`src/rtl/diff_io_pkg.sv`:
```
// Shared types and defaults for the half-duplex differential link endpoint.
package diff_io_pkg;
   localparam int DEF_DATA_WIDTH     = 26;
   localparam int DEF_CYCLES_PER_BIT = 8;

   typedef enum logic [1:0] {MODE_IDLE, MODE_TX, MODE_RX} mode_t;
   typedef enum logic [1:0] {TX_START, TX_DATA, TX_STOP} tx_state_t;
   typedef enum logic [1:0] {RX_IDLE, RX_START, RX_DATA, RX_STOP} rx_state_t;
endpackage

```
`src/rtl/diff_io_rx.sv`:
```
// Receive path: line synchroniser, start-bit detect, mid-bit sampler and
// payload shift register. Emits the framed word with a one-cycle strobe.
module diff_io_rx import diff_io_pkg::*; #(
   parameter int DATA_WIDTH     = DEF_DATA_WIDTH,
   parameter int CYCLES_PER_BIT = DEF_CYCLES_PER_BIT
) (
   input  logic                  clk_in,
   input  logic                  rst_in,
   input  logic                  en,
   input  logic                  line,
   output logic                  start,
   output logic                  done,
   output logic [DATA_WIDTH-1:0] word,
   output logic                  valid
);
   localparam int TW = $clog2(CYCLES_PER_BIT);
   localparam int BW = (DATA_WIDTH > 1) ? $clog2(DATA_WIDTH) : 1;
   localparam logic [TW-1:0] BIT_LAST  = TW'(CYCLES_PER_BIT - 1);
   localparam logic [TW-1:0] HALF_LAST = TW'(CYCLES_PER_BIT / 2 - 1);
   localparam logic [BW-1:0] CNT_LAST  = BW'(DATA_WIDTH - 1);

   rx_state_t             state;
   logic [2:0]            sync_q;
   logic [TW-1:0]         timer;
   logic [BW-1:0]         cnt;
   logic [DATA_WIDTH-1:0] shift;
   logic                  rx_bit;
   logic                  tick;

   // sync_q[1:0] is the two-flop synchroniser; sync_q[2] is only edge history
   assign rx_bit = sync_q[1];
   assign tick   = (timer == '0);
   assign start  = en && (state == RX_IDLE) && sync_q[2] && !sync_q[1];
   assign done   = tick && (((state == RX_START) && rx_bit) || (state == RX_STOP));

   always_ff @(posedge clk_in or posedge rst_in) begin
      if (rst_in) begin
         sync_q <= 3'b111;
         state  <= RX_IDLE;
         timer  <= '0;
         cnt    <= '0;
         shift  <= '0;
         word   <= '0;
         valid  <= 1'b0;
      end else begin
         sync_q <= {sync_q[1:0], line};
         valid  <= 1'b0;
         if (!en) begin
            state <= RX_IDLE;
         end else begin
            case (state)
               RX_IDLE: if (start) begin
                  state <= RX_START;
                  timer <= HALF_LAST;
               end
               RX_START: if (!tick) begin
                  timer <= timer - TW'(1);
               end else if (rx_bit) begin
                  state <= RX_IDLE;
               end else begin
                  state <= RX_DATA;
                  timer <= BIT_LAST;
                  cnt   <= CNT_LAST;
               end
               RX_DATA: if (!tick) begin
                  timer <= timer - TW'(1);
               end else begin
                  shift <= {shift[DATA_WIDTH-2:0], rx_bit};
                  timer <= BIT_LAST;
                  if (cnt == '0) state <= RX_STOP;
                  else           cnt   <= cnt - BW'(1);
               end
               RX_STOP: if (!tick) begin
                  timer <= timer - TW'(1);
               end else begin
                  state <= RX_IDLE;
                  // a low stop bit is a framing error: the word is dropped
                  if (rx_bit) begin
                     word  <= shift;
                     valid <= 1'b1;
                  end
               end
               default: state <= RX_IDLE;
            endcase
         end
      end
   end
endmodule

```
`src/rtl/diff_io_link.sv`:
```
// Half-duplex serial endpoint: mode FSM and TX shifter over one differential
// pair, with io_sel steering the external tristate buffer.
module diff_io_link import diff_io_pkg::*; #(
   parameter int DATA_WIDTH     = DEF_DATA_WIDTH,
   parameter int CYCLES_PER_BIT = DEF_CYCLES_PER_BIT
) (
   input  logic                  clk_in,
   input  logic                  rst_in,
   input  logic                  trigger_in,
   input  logic [DATA_WIDTH-1:0] data_in,
   input  logic                  diff_data_in,
   output logic                  diff_data_out,
   output logic                  io_sel,
   output logic                  new_code_out,
   output logic [DATA_WIDTH-1:0] code_out
);
   localparam int TW = $clog2(CYCLES_PER_BIT);
   localparam int BW = (DATA_WIDTH > 1) ? $clog2(DATA_WIDTH) : 1;
   localparam logic [TW-1:0] BIT_LAST = TW'(CYCLES_PER_BIT - 1);
   localparam logic [BW-1:0] CNT_LAST = BW'(DATA_WIDTH - 1);

   mode_t                 mode;
   tx_state_t             tx_state;
   logic [TW-1:0]         tx_timer;
   logic [BW-1:0]         tx_cnt;
   logic [DATA_WIDTH-1:0] tx_shift;
   logic                  rx_en, rx_start, rx_done, rx_valid;
   logic [DATA_WIDTH-1:0] rx_word;

   // a trigger in IDLE beats a simultaneous start edge; RX is deaf during TX
   assign rx_en = (mode == MODE_RX) || ((mode == MODE_IDLE) && !trigger_in);

   diff_io_rx #(
      .DATA_WIDTH     (DATA_WIDTH),
      .CYCLES_PER_BIT (CYCLES_PER_BIT)
   ) u_rx (
      .clk_in (clk_in),
      .rst_in (rst_in),
      .en     (rx_en),
      .line   (diff_data_in),
      .start  (rx_start),
      .done   (rx_done),
      .word   (rx_word),
      .valid  (rx_valid)
   );

   assign new_code_out = rx_valid;
   assign code_out     = rx_word;

   always_ff @(posedge clk_in or posedge rst_in) begin
      if (rst_in) begin
         mode          <= MODE_IDLE;
         tx_state      <= TX_START;
         tx_timer      <= '0;
         tx_cnt        <= '0;
         tx_shift      <= '0;
         diff_data_out <= 1'b1;
         io_sel        <= 1'b0;
      end else begin
         case (mode)
            MODE_IDLE: if (trigger_in) begin
               tx_shift      <= data_in;
               tx_timer      <= BIT_LAST;
               tx_state      <= TX_START;
               diff_data_out <= 1'b0;
               io_sel        <= 1'b1;
               mode          <= MODE_TX;
            end else if (rx_start) begin
               mode <= MODE_RX;
            end
            MODE_TX: if (tx_timer != '0) begin
               tx_timer <= tx_timer - TW'(1);
            end else begin
               tx_timer <= BIT_LAST;
               case (tx_state)
                  TX_START: begin
                     diff_data_out <= tx_shift[DATA_WIDTH-1];
                     tx_shift      <= {tx_shift[DATA_WIDTH-2:0], 1'b0};
                     tx_cnt        <= CNT_LAST;
                     tx_state      <= TX_DATA;
                  end
                  TX_DATA: if (tx_cnt == '0) begin
                     diff_data_out <= 1'b1;
                     tx_state      <= TX_STOP;
                  end else begin
                     diff_data_out <= tx_shift[DATA_WIDTH-1];
                     tx_shift      <= {tx_shift[DATA_WIDTH-2:0], 1'b0};
                     tx_cnt        <= tx_cnt - BW'(1);
                  end
                  TX_STOP: begin
                     io_sel   <= 1'b0;
                     tx_state <= TX_START;
                     mode     <= MODE_IDLE;
                  end
                  default: tx_state <= TX_START;
               endcase
            end
            MODE_RX: if (rx_done) mode <= MODE_IDLE;
            default: mode <= MODE_IDLE;
         endcase
      end
   end
endmodule

```
`config.mk`:
```
export PLATFORM = asap7
export DESIGN_NAME = diff_io_link
export DESIGN_NICKNAME = d
export VERILOG_FILES = /design/src/rtl/diff_io_pkg.sv /design/src/rtl/diff_io_rx.sv /design/src/rtl/diff_io_link.sv
export SDC_FILE = /design/constraint.sdc
export NUM_CORES = 1
export LEC_CHECK = 0
export BUFFER_PORTS_ARGS = -buffer_cell BUFx3_ASAP7_75t_R
export CAP_MARGIN = 20
export CORE_ASPECT_RATIO = 1.1
export CORE_UTILIZATION = 50
export CORNER = BC
export DETAILED_ROUTE_END_ITERATION = 12
export PLACE_DENSITY_LB_ADDON = 0.15
export SLEW_MARGIN = 30
export SYNTH_ARGS = -nofsm -noshare
export SYNTH_HDL_FRONTEND = slang
export SYNTH_SLANG_ARGS = --single-unit
```
`constraint.sdc`:
```
# times in ps, capacitances in fF
create_clock -name clk_in -period 415 [get_ports clk_in]
set_input_delay 83 -clock clk_in [delete_from_list [all_inputs] [get_ports clk_in]]
set_output_delay 83 -clock clk_in [all_outputs]
set_load 1 [all_outputs]
```
Yosys cells after proc, flatten, opt, wreduce, memory -nomap -nowiden
Index checks and enable logic that the tools add are counted.
- muxes and demuxes: 53
- reductions and logical operators: 32
- bitwise operators: 1
- equality and inequality tests: 28
- $add $sub $neg: 4
- operators by type and width (operator ; number):
    $pmux 26 s2 ; 2
    $mux 26 ; 3
    $mux 2 ; 15
    $reduce_and 4->1 ; 7
    $ne 3x3->1 const B ; 9
    $mux 5 ; 5
    $mux 3 ; 7
    $pmux 5 s2 ; 2
    $ne 2x2->1 const B ; 8
    $pmux 3 s4 ; 1
    $logic_not 5->1 ; 2
    $mux 1 ; 10
    $reduce_and 5->1 ; 2
    $sub 5x1->5 const B ; 2
    $eq 2x2->1 const B ; 4
    $pmux 2 s2 ; 2
    $pmux 2 s4 ; 1
    $eq 2x1->1 const B ; 3
    $logic_and 1x1->1 ; 6
    $logic_not 2->1 ; 3
    $ne 2x1->1 const B ; 3
    $pmux 1 s2 ; 3
    $pmux 2 s3 ; 1
    $pmux 3 s2 ; 1
    11 further kinds ; 16
- register bits after elaboration: 106
- output and inout bits: 29
- input bits: 30
- word-level logic and storage cells: 132

Longest topological paths before layout
Gate-level depths: netlist of run 1.
- depth after elaboration: 9
- mapped depth: 7
- depth with buffers taken out: 4

Modules after synthesis
A second synthesis of run 1 with hierarchy kept.
- cell total of the unflattened synthesis: 552
- area, all modules: 85.045 µm²
- by module, submodules not included (module ; times used ; sequential area each (µm²) ; cells each ; area an instance (µm²)):
    diff_io_rx ; 1 ; 25.019 ; 281 ; 45.169
    diff_io_link ; 1 ; 15.163 ; 271 ; 39.876

Worst setup path after synthesis of run 1
Ideal clock, no wire load.
- kind: input port to flip-flop
- start: input trigger_in
- end: register u_rx.word[0]
- data arrival time: 186.9 ps
- stages: 6
- slack: 213.0 ps
- required time: 399.9 ps
- library setup time: 15.1 ps
- path buffers: 2
- path through: AND2x2 OR4x1 BUFx3 BUFx2 AND2x2 AOI21x1
- word-level cells in the longest chain between the ends: 4
- RTL lines (item ; RTL line ; source):
    from (decl) ; diff_io_link.sv:9 ; input logic trigger_in,
    $logic_not 1->1 ; diff_io_link.sv:31 ; assign rx_en = (mode == MODE_RX) || ((mode == MODE_IDLE) && !trigger_in);
    $logic_and 1x1->1 ; diff_io_link.sv:31 ;
    $logic_or 1x1->1 ; diff_io_link.sv:31 ;
    $reduce_and 4->1 (no line) ; n/a ;
    to (signal assigned) ; diff_io_rx.sv:79 ; word <= shift;
    to (decl) ; diff_io_rx.sv:13 ; output logic [DATA_WIDTH-1:0] word,
No other way between the ends.
A chain may end at the register's enable or synchronous reset.

Worst setup path after layout of run 1
- start: register mode[0]
- end: register u_rx.word[12]
- word-level cells in the longest chain between the ends: 4
- elaborated cells between the ends (all ways): 5
- those cells by class: 1 x eq/ne; 4 x reduce/logical
- RTL lines (item ; RTL line ; source):
    from (decl) ; diff_io_link.sv:22 ; mode_t mode;
    from (signal assigned) ; diff_io_link.sv:52 ; mode <= MODE_IDLE;
    from (signal assigned) ; diff_io_link.sv:67 ; mode <= MODE_TX;
    from (signal assigned) ; diff_io_link.sv:69 ; mode <= MODE_RX;
    $logic_not 2->1 ; diff_io_link.sv:31 ;
    $logic_and 1x1->1 ; diff_io_link.sv:31 ;
    $logic_or 1x1->1 (*) ; diff_io_link.sv:31 ;
    $reduce_and 4->1 (no line) (*) ; n/a ;
Every way passes the cells marked *; elsewhere a longest branch is shown, timed or not.

==> results by group, run 1 <==
Outcome
  – Outcome: finished clean

Synth
  – Sequential-to-total area share from yosys stat: 0.492
  – Ys flop type: DFFASRHQNx1
  – Top cells by count, synth: 106 x DFFASRHQNx1, 80 x INVx1, 61 x AOI21x1
  – Ranking of synthesized cells by area: DFFASRHQNx1 49%, AOI21x1 8.7%, OA21x2 7.1%
  – Seq cells post-synth: between 100 and 150
  – Post-Synthesis Cell Area: between 80 and 90 um^2
  – Syn Inst Count: ~550
  – Warnings from Yosys: 1
  – Netlist cell types: 39
  – Cell with the most instances after synthesis: DFFASRHQNx1
  – Synth top area share: 0.492
  – Syn_area_per_cell: around 0.15 um^2
  – Cell taking the most area after synthesis: DFFASRHQNx1
  – Fraction of registers with async set/reset: 1.00

Place
  – HPWL after DPL: ~950 um
  – Port buffer count: 58
  – Gpl congestion: between 0.5 and 0.6

GRT
  – Total GRT Usage: 0.0786
  – First-pass GRT wire length: around 2300 um
  – Grt ovf: 0
  – Number of global-route vias before repair: roughly 5200
  – Largest net degree at the start of global routing: 59

Timing
  – Setup_tns: 0 ps
  – WHS: slightly below 30 ps
  – Setup Viol. Count Final: 0
  – Tightest Pin Transition: 217 ps
  – Max Slew Vio Count: 0
  – Endpoints failing hold: 0
  – Peak Freq: approximately 3400 MHz
  – Part of the cycle the worst path needs: 0.719
  – Layout Skew: ~3.1 ps
  – Final min period: roughly 300 ps
  – Worst slew margin: 0.323
  – RSZ-0062 raised after global routing: no

Critical path
  – Req. time, crit path: between 400 and 500 ps
  – Crit end category: flop
  – Critical path class: reg2reg
  – Setup crit start kind: flop
  – CP Max Fanout: 36
  – Arrival @ worst endpoint: about 340 ps

Route
  – Routed wire length: between 1000 and 1500 um
  – Via-per-instance ratio: around 6.8
  – M4 routed WL: 108 um
  – Routed Antenna Nets: 0
  – Pre-antenna DRT Iters: 3
  – Drc violations: 0
  – M3 routed WL: between 700 and 800 um
  – Wirelength per Cell: 1.75 um
  – First DRT Iteration DRCs: around 130
  – M2 wire length: 508 um
  – Total number of vias: 5423

Power and ir drop
  – P_leak: approximately 51 nW
  – P per Cell Area: 14000 nW/um^2
  – Sw Pwr: approximately 0.00048 W
  – Clock power share: 0.174
  – Sw Share: 0.366
  – Seq pwr share: 0.395
  – Pint: approximately 0.0008 W
  – Comb power frac: 0.431
  – Worst vdd ir: ~3300 uV

Clocking
  – Number of post-CTS setup repair buffers: 0
  – Clk sink count: 106
  – Number of buffers between clock root and the deepest sink: 2
  – Root Driver: BUFx4
  – CTS tree: built
  – Clock latency on the worst-skew pair: 49 ps
  – CTS buffer count: 9
  – # H-tree levels: 3
  – CTS resizes: 0
  – Clock-pin slew on the worst setup and hold paths: roughly 22 ps
  – CTS Hold Bufs: 0

Floorplan
  – I/O pin total: between 50 and 60
  – Die width: between 10 and 15 um
  – Rows: 49
  – Die height: 15.4 um
  – Core area: 161 um^2
  – Die area: roughly 220 um^2
  – Initial Utilization: 0.508

Final layout
  – Antenna fix cells: 0
  – Core Util, Final: 0.579
  – Proportion of layout cells with a drive suffix above 1: 0.300
  – Area grow syn2layout: 14.1%
  – Nets: 719

Worst hold path
  – Hold Path Class: in2reg

Job
  – Total of max-cap violations: 0
## sequential cells by signal (all words and copies together), names as in the netlist, 2 cells and up
| name | cells |
|---|---|
| u_rx.cnt | 5 |
| u_rx.word | 26 |
| u_rx.sync_q | 3 |
| u_rx.shift | 26 |
| tx_timer | 3 |
| mode | 2 |
| u_rx.timer | 3 |
| tx_shift | 26 |
| tx_cnt | 5 |
| tx_state | 2 |
| u_rx.state | 2 |
## per-stage QoR
stage	std cells	cell area (um^2)	setup WS (ps)	power (W)
floorplan	654	86.2	51.8	0.00108
global placement	776	91.0	128	0.00107
detailed placement	776	91.0	127	0.00108
CTS	792	93.1	124	0.00130
global route	792	93.1	109	0.00134
finish	792	93.1	117	0.00130
## final timing paths
path                                        to  slack, ps  depth (start not counted)           start
worst max-delay path             u_rx.word[12]        117                          4         mode[0]
worst min-delay path            u_rx.sync_q[0]         29                          1    diff_data_in
worst max register to register   u_rx.word[12]        117                          4         mode[0]
worst min register to register  u_rx.sync_q[1]         31                          1  u_rx.sync_q[0]
max in group asynchronous        u_rx.word[10]        284                          3          rst_in
min in group asynchronous            tx_cnt[3]         43                          2          rst_in
## layout by cell type, fill, tap and decap left out, types with 2 or more instances in the layout
master	netlist	final
BUFx3	9	62
OA21x2	57	57
AND4x1	8	8
OR4x1	2	2
AO221x1	3	3
AO32x1	2	2
INVx1	80	79
AOI21x1	61	61
DFFASRHQNx1	106	106
AND5x2	3	3
OR2x2	2	2
OR3x1	9	9
AOI211x1	5	5
BUFx4	0	9
OAI21x1	3	3
AND5x1	5	5
OA211x2	2	2
NAND2x1	12	12
OA31x2	2	2
OR5x1	25	25
INVx2	1	2
NAND3x1	3	3
AO21x1	13	13
AND2x2	57	57
INVx3	1	2
TIEHIx1	1	106
BUFx12	0	2
AND3x1	39	39
## power by group through the flow
stage / sequential, W / combinational [W] / clock (W)
6_report: 0.000513 / 0.000560 / 0.000227
5_1_grt: 0.000518 / 0.000584 / 0.000239
4_1_cts: 0.000513 / 0.000559 / 0.000229
3_5_place_dp: 0.000524 / 0.000557 / 0
3_3_place_gp: 0.000522 / 0.000551 / 0
2_1_floorplan: 0.000500 / 0.000576 / 0
## routing by layer
metal / vias up / part of all wire / GRT usage
M1: 2050 / - / -
M2: 3049 / 0.37 / 0.175
M3: 280 / 0.52 / 0.163
M4: 44 / 0.078 / 0.0183
M5: 0 / 0.033 / 0.0288
M6: 0 / 0 / 0
M7: - / 0 / 0
## final cells by class
type                    count  area, um^2
fillers                   866        67.7
flip-flops and latches    106        40.2
multi-input cells         321        34.1
repair buffers             62        5.42
tie cells                 106        4.64
inverters                  83        3.79
well taps                  98        2.86
clock buffers              12        1.46
clock inverters             4       0.583
## worst max-delay path, cell delays in order (launching register included)
cell and delay, ps:
DFFASRHQNx1 86, INVx8 23, OR4x1 80, INVx3 61, AOI21x1 14
## logic make-up (layout without fill, tap and decap cells)
group | count (synthesis) | in the layout | share of synthesized area
compound gates | 151 | 151 | 0.209
buf+inv | 121 | 161 | 0.0886
flops | 106 | 106 | 0.492
other cells | 1 | 106 | 0.000536
simple gates | 170 | 170 | 0.209
Note: power is estimated with default switching activity, not from simulation.
==> run 2, diff against run 1 <==
- ABC_AREA: unset -> 1
- clock period: 415 -> 310 ps (I/O delays scaled with it)
==> run 2 against run 1 <==
Critical path depth grew 2. Sequential power shrank 33%. Clock skew rose by 0.87 ps. Synthesized cell count up 7.8%. Final area up 5.7%. Sequential share of layout area decreased by 2.3 points. Final cell count increased by 8.0%. Largest cell class unchanged. Highest routed layer unchanged.
==> results by group, run 2 <==
Power and ir drop
  – Worst vdd ir: 2550 uV
  – P per Cell Area: roughly 7100 nW/um^2
  – P_leak: 50.5 nW

Synth
  – Dominant combinational cell family by area after synthesis: simple AND/OR/NAND/NOR gates
  – Ranking of synthesized cells by area: DFFASRHQNx1 47%, OAI21x1 8.9%, AO21x1 8.4%
  – Post-synthesis simple-gate area fraction: 0.242
  – Adder-cell share of the synthesized area: 0
  – Synth top area share: 0.470
  – Fraction of registers with async set/reset: 1.00
  – Warnings from Yosys: 1
  – Syn Inst Count: a little under 600
  – Xor/xnor share of the synthesized area: 0.00751
  – Sequential-to-total area share from yosys stat: 0.470
  – Syn_area_per_cell: ~0.14 um^2
  – Ys flop type: DFFASRHQNx1
  – Top cells by count, synth: 106 x DFFASRHQNx1, 86 x INVx1, 82 x AO21x1
  – Netlist cell types: 28
  – Post-Synthesis Cell Area: roughly 85 um^2
  – Compound-Gate Fraction of Synth Area: 0.199
  – Cell taking the most area after synthesis: DFFASRHQNx1
  – Seq cells post-synth: about 110
  – Cell with the most instances after synthesis: DFFASRHQNx1

GRT
  – Largest net degree at the start of global routing: 51
  – Grt ovf: 0
  – Total GRT Usage: 0.0773
  – Number of global-route vias before repair: 5099
  – M4 Track Usage GR: 0.0164
  – First-pass GRT wire length: 2320 um
  – M2 Usage GRT: 0.184
  – Busiest grt layer: M2
  – GRT M3 Usage: 0.152

Worst hold path
  – Hold Path Class: in2reg
  – HP Start: diff_data_in
  – Worst Hold End: u_rx.sync_q[0]
  – Hold path depth: 1

Clocking
  – Root Driver: BUFx4
  – Number of buffers between clock root and the deepest sink: 2
  – CTS tree: built
  – CTS Hold Bufs: 0
  – CTS resizes: 0
  – Clock-pin slew on the worst setup and hold paths: around 23 ps
  – CTS buffer count: 9
  – Number of post-CTS setup repair buffers: 0
  – # H-tree levels: 3
  – Clock latency on the worst-skew pair: approximately 50 ps
  – Clk sink count: 106

Timing
  – Layout Skew: approximately 4 ps
  – Endpoints failing hold: 0
  – Max Slew Vio Count: 0
  – Part of the cycle the worst path needs: 0.774
  – RSZ-0062 raised after global routing: no
  – Final min period: 240 ps
  – Setup Viol. Count Final: 0
  – Tightest Pin Transition: around 150 ps
  – Peak Freq: between 4000 and 5000 MHz
  – Worst slew margin: 0.537
  – Setup_tns: 0 ps

Critical path
  – Arrival @ worst endpoint: about 280 ps
  – Largest stage delay, worst path: 62 ps
  – CP delay by family, top: simple AND/OR/NAND/NOR gates
  – CP Max Fanout: 25
  – Crit path cell chain: INVx2 > NOR2x1 > AND2x2 > NAND2x2 > NAND3x1 > NAND2x1
  – Slowest library cell on the worst path: DFFASRHQNx1
  – R2R cell count: 6
  – Critical path class: reg2reg
  – Req. time, crit path: between 300 and 400 ps
  – Reg2reg setup slack: between 60 and 70 ps
  – Crit Reg-Reg Startpoint: mode[1]
  – R2R Path End: tx_shift[14]
  – Buf/Inv on CP: 1
  – Crit end category: flop
  – Setup crit start kind: flop

Outcome
  – Outcome: finished clean

Place
  – Port buffer count: 58
  – Gpl congestion: between 0.5 and 0.6
  – HPWL after DPL: ~990 um
  – Dpl cells: ~840

Job
  – Total of max-cap violations: 0

Route
  – Drc violations: 0
  – Routed Antenna Nets: 0
  – Routed wire length: 1380 um
  – Total number of vias: ~5300
  – Pre-antenna DRT Iters: 3
  – Via-per-instance ratio: approximately 6.2
  – Wirelength per Cell: approximately 1.6 um
  – First DRT Iteration DRCs: between 150 and 200

Final layout
  – Area grow syn2layout: 15.2%
  – Commonest non-fill, non-tap cells in the layout: 106 x DFFASRHQNx1, 106 x TIEHIx1, 85 x INVx1, 82 x AO21x1, 69 x NAND2x1
  – Final Non-Filler Cells: roughly 860
  – Nets: 780
  – Top flop regs: tx_shift (26), u_rx.shift (26), u_rx.word (26)
  – Antenna fix cells: 0
  – Proportion of layout cells with a drive suffix above 1: 0.159

Floorplan
  – Die width: approximately 14 um
  – Die area: roughly 230 um^2
  – Die height: around 16 um
  – I/O pin total: between 50 and 60
  – Rows: 50
  – Core area: between 150 and 200 um^2
  – Initial Utilization: 0.510
run 2: cell count changes after synthesis, sizes merged, moves of 10 or more:
cell | previous run | this run
NAND3 | 3 | 36
OAI21 | 3 | 65
OA21 | 57 | 6
AOI21 | 61 | 10
NAND2 | 12 | 75
NOR2 | 1 | 72
OR5 | 25 | 0
AND3 | 39 | 2
AO21 | 13 | 82
BUF | 38 | 27
OR3 | 10 | 0
AND2 | 57 | 8
run 2: cell type report:
class | count | area, um^2
fillers | 899 | 69.3
clock buffers | 11 | 1.33
well taps | 100 | 2.92
repair buffers | 69 | 6.15
flip-flops and latches | 106 | 40.2
tie cells | 106 | 4.64
inverters | 91 | 4.11
multi-input cells | 367 | 38.4
clock inverters | 5 | 0.700
run 2: through the flow:
| stage | hold WS, ps | area (um^2) | setup slack, ps | util | power, W |
|---|---|---|---|---|---|
| floorplan | 30.8 | 90.1 | 106 | - | 0.000389 |
| global placement | 31.1 | 96.4 | 76.4 | 0.575 | 0.000404 |
| detailed placement | 31.7 | 96.4 | 74.4 | 0.575 | 0.000405 |
| CTS | 5.23 | 98.4 | 72.0 | 0.587 | 0.000700 |
| global route | 2.01 | 98.4 | 61.8 | 0.587 | 0.000717 |
| finish | 7.02 | 98.4 | 69.9 | 0.587 | 0.000695 |
run 2: metal layers:
metal | routed length [um] | part of all wire | up-vias
M1 | - | - | 2080
M2 | 561 | 0.41 | 2990
M3 | 684 | 0.50 | 188
M4 | 80 | 0.058 | 44
M5 | 49 | 0.036 | 0
M6 | 0 | 0 | 0
M7 | 0 | 0 | -
run 2: power by group:
part | total (W) | switching (W) | internal, W
clock | 0.000301 | 0.000182 | 0.000119
combinational | 0.0000483 | 0.0000312 | 0.0000171
sequential | 0.000345 | 0.00000235 | 0.000343
total | 0.000695 | 0.000216 | 0.000479
run 2: logic make-up after synthesis:
family / Yosys count
AO/OA/AOI/OAI: 166
XOR/XNOR: 4
buffers and inverters: 118
flip-flops: 106
other: 1
AND/OR/NAND/NOR: 197
run 2: worst max-delay path by stage:
stage	startpoint	end	slack (ps)	cells after the start
floorplan	rst_in	diff_data_out	106	1
global placement	trigger_in	u_rx.shift[17]	76	6
detailed placement	trigger_in	u_rx.shift[19]	74	6
CTS	mode[1]	tx_shift[16]	72	6
global route	u_rx.state[0]	u_rx.cnt[4]	62	7
finish	mode[1]	tx_shift[14]	70	6
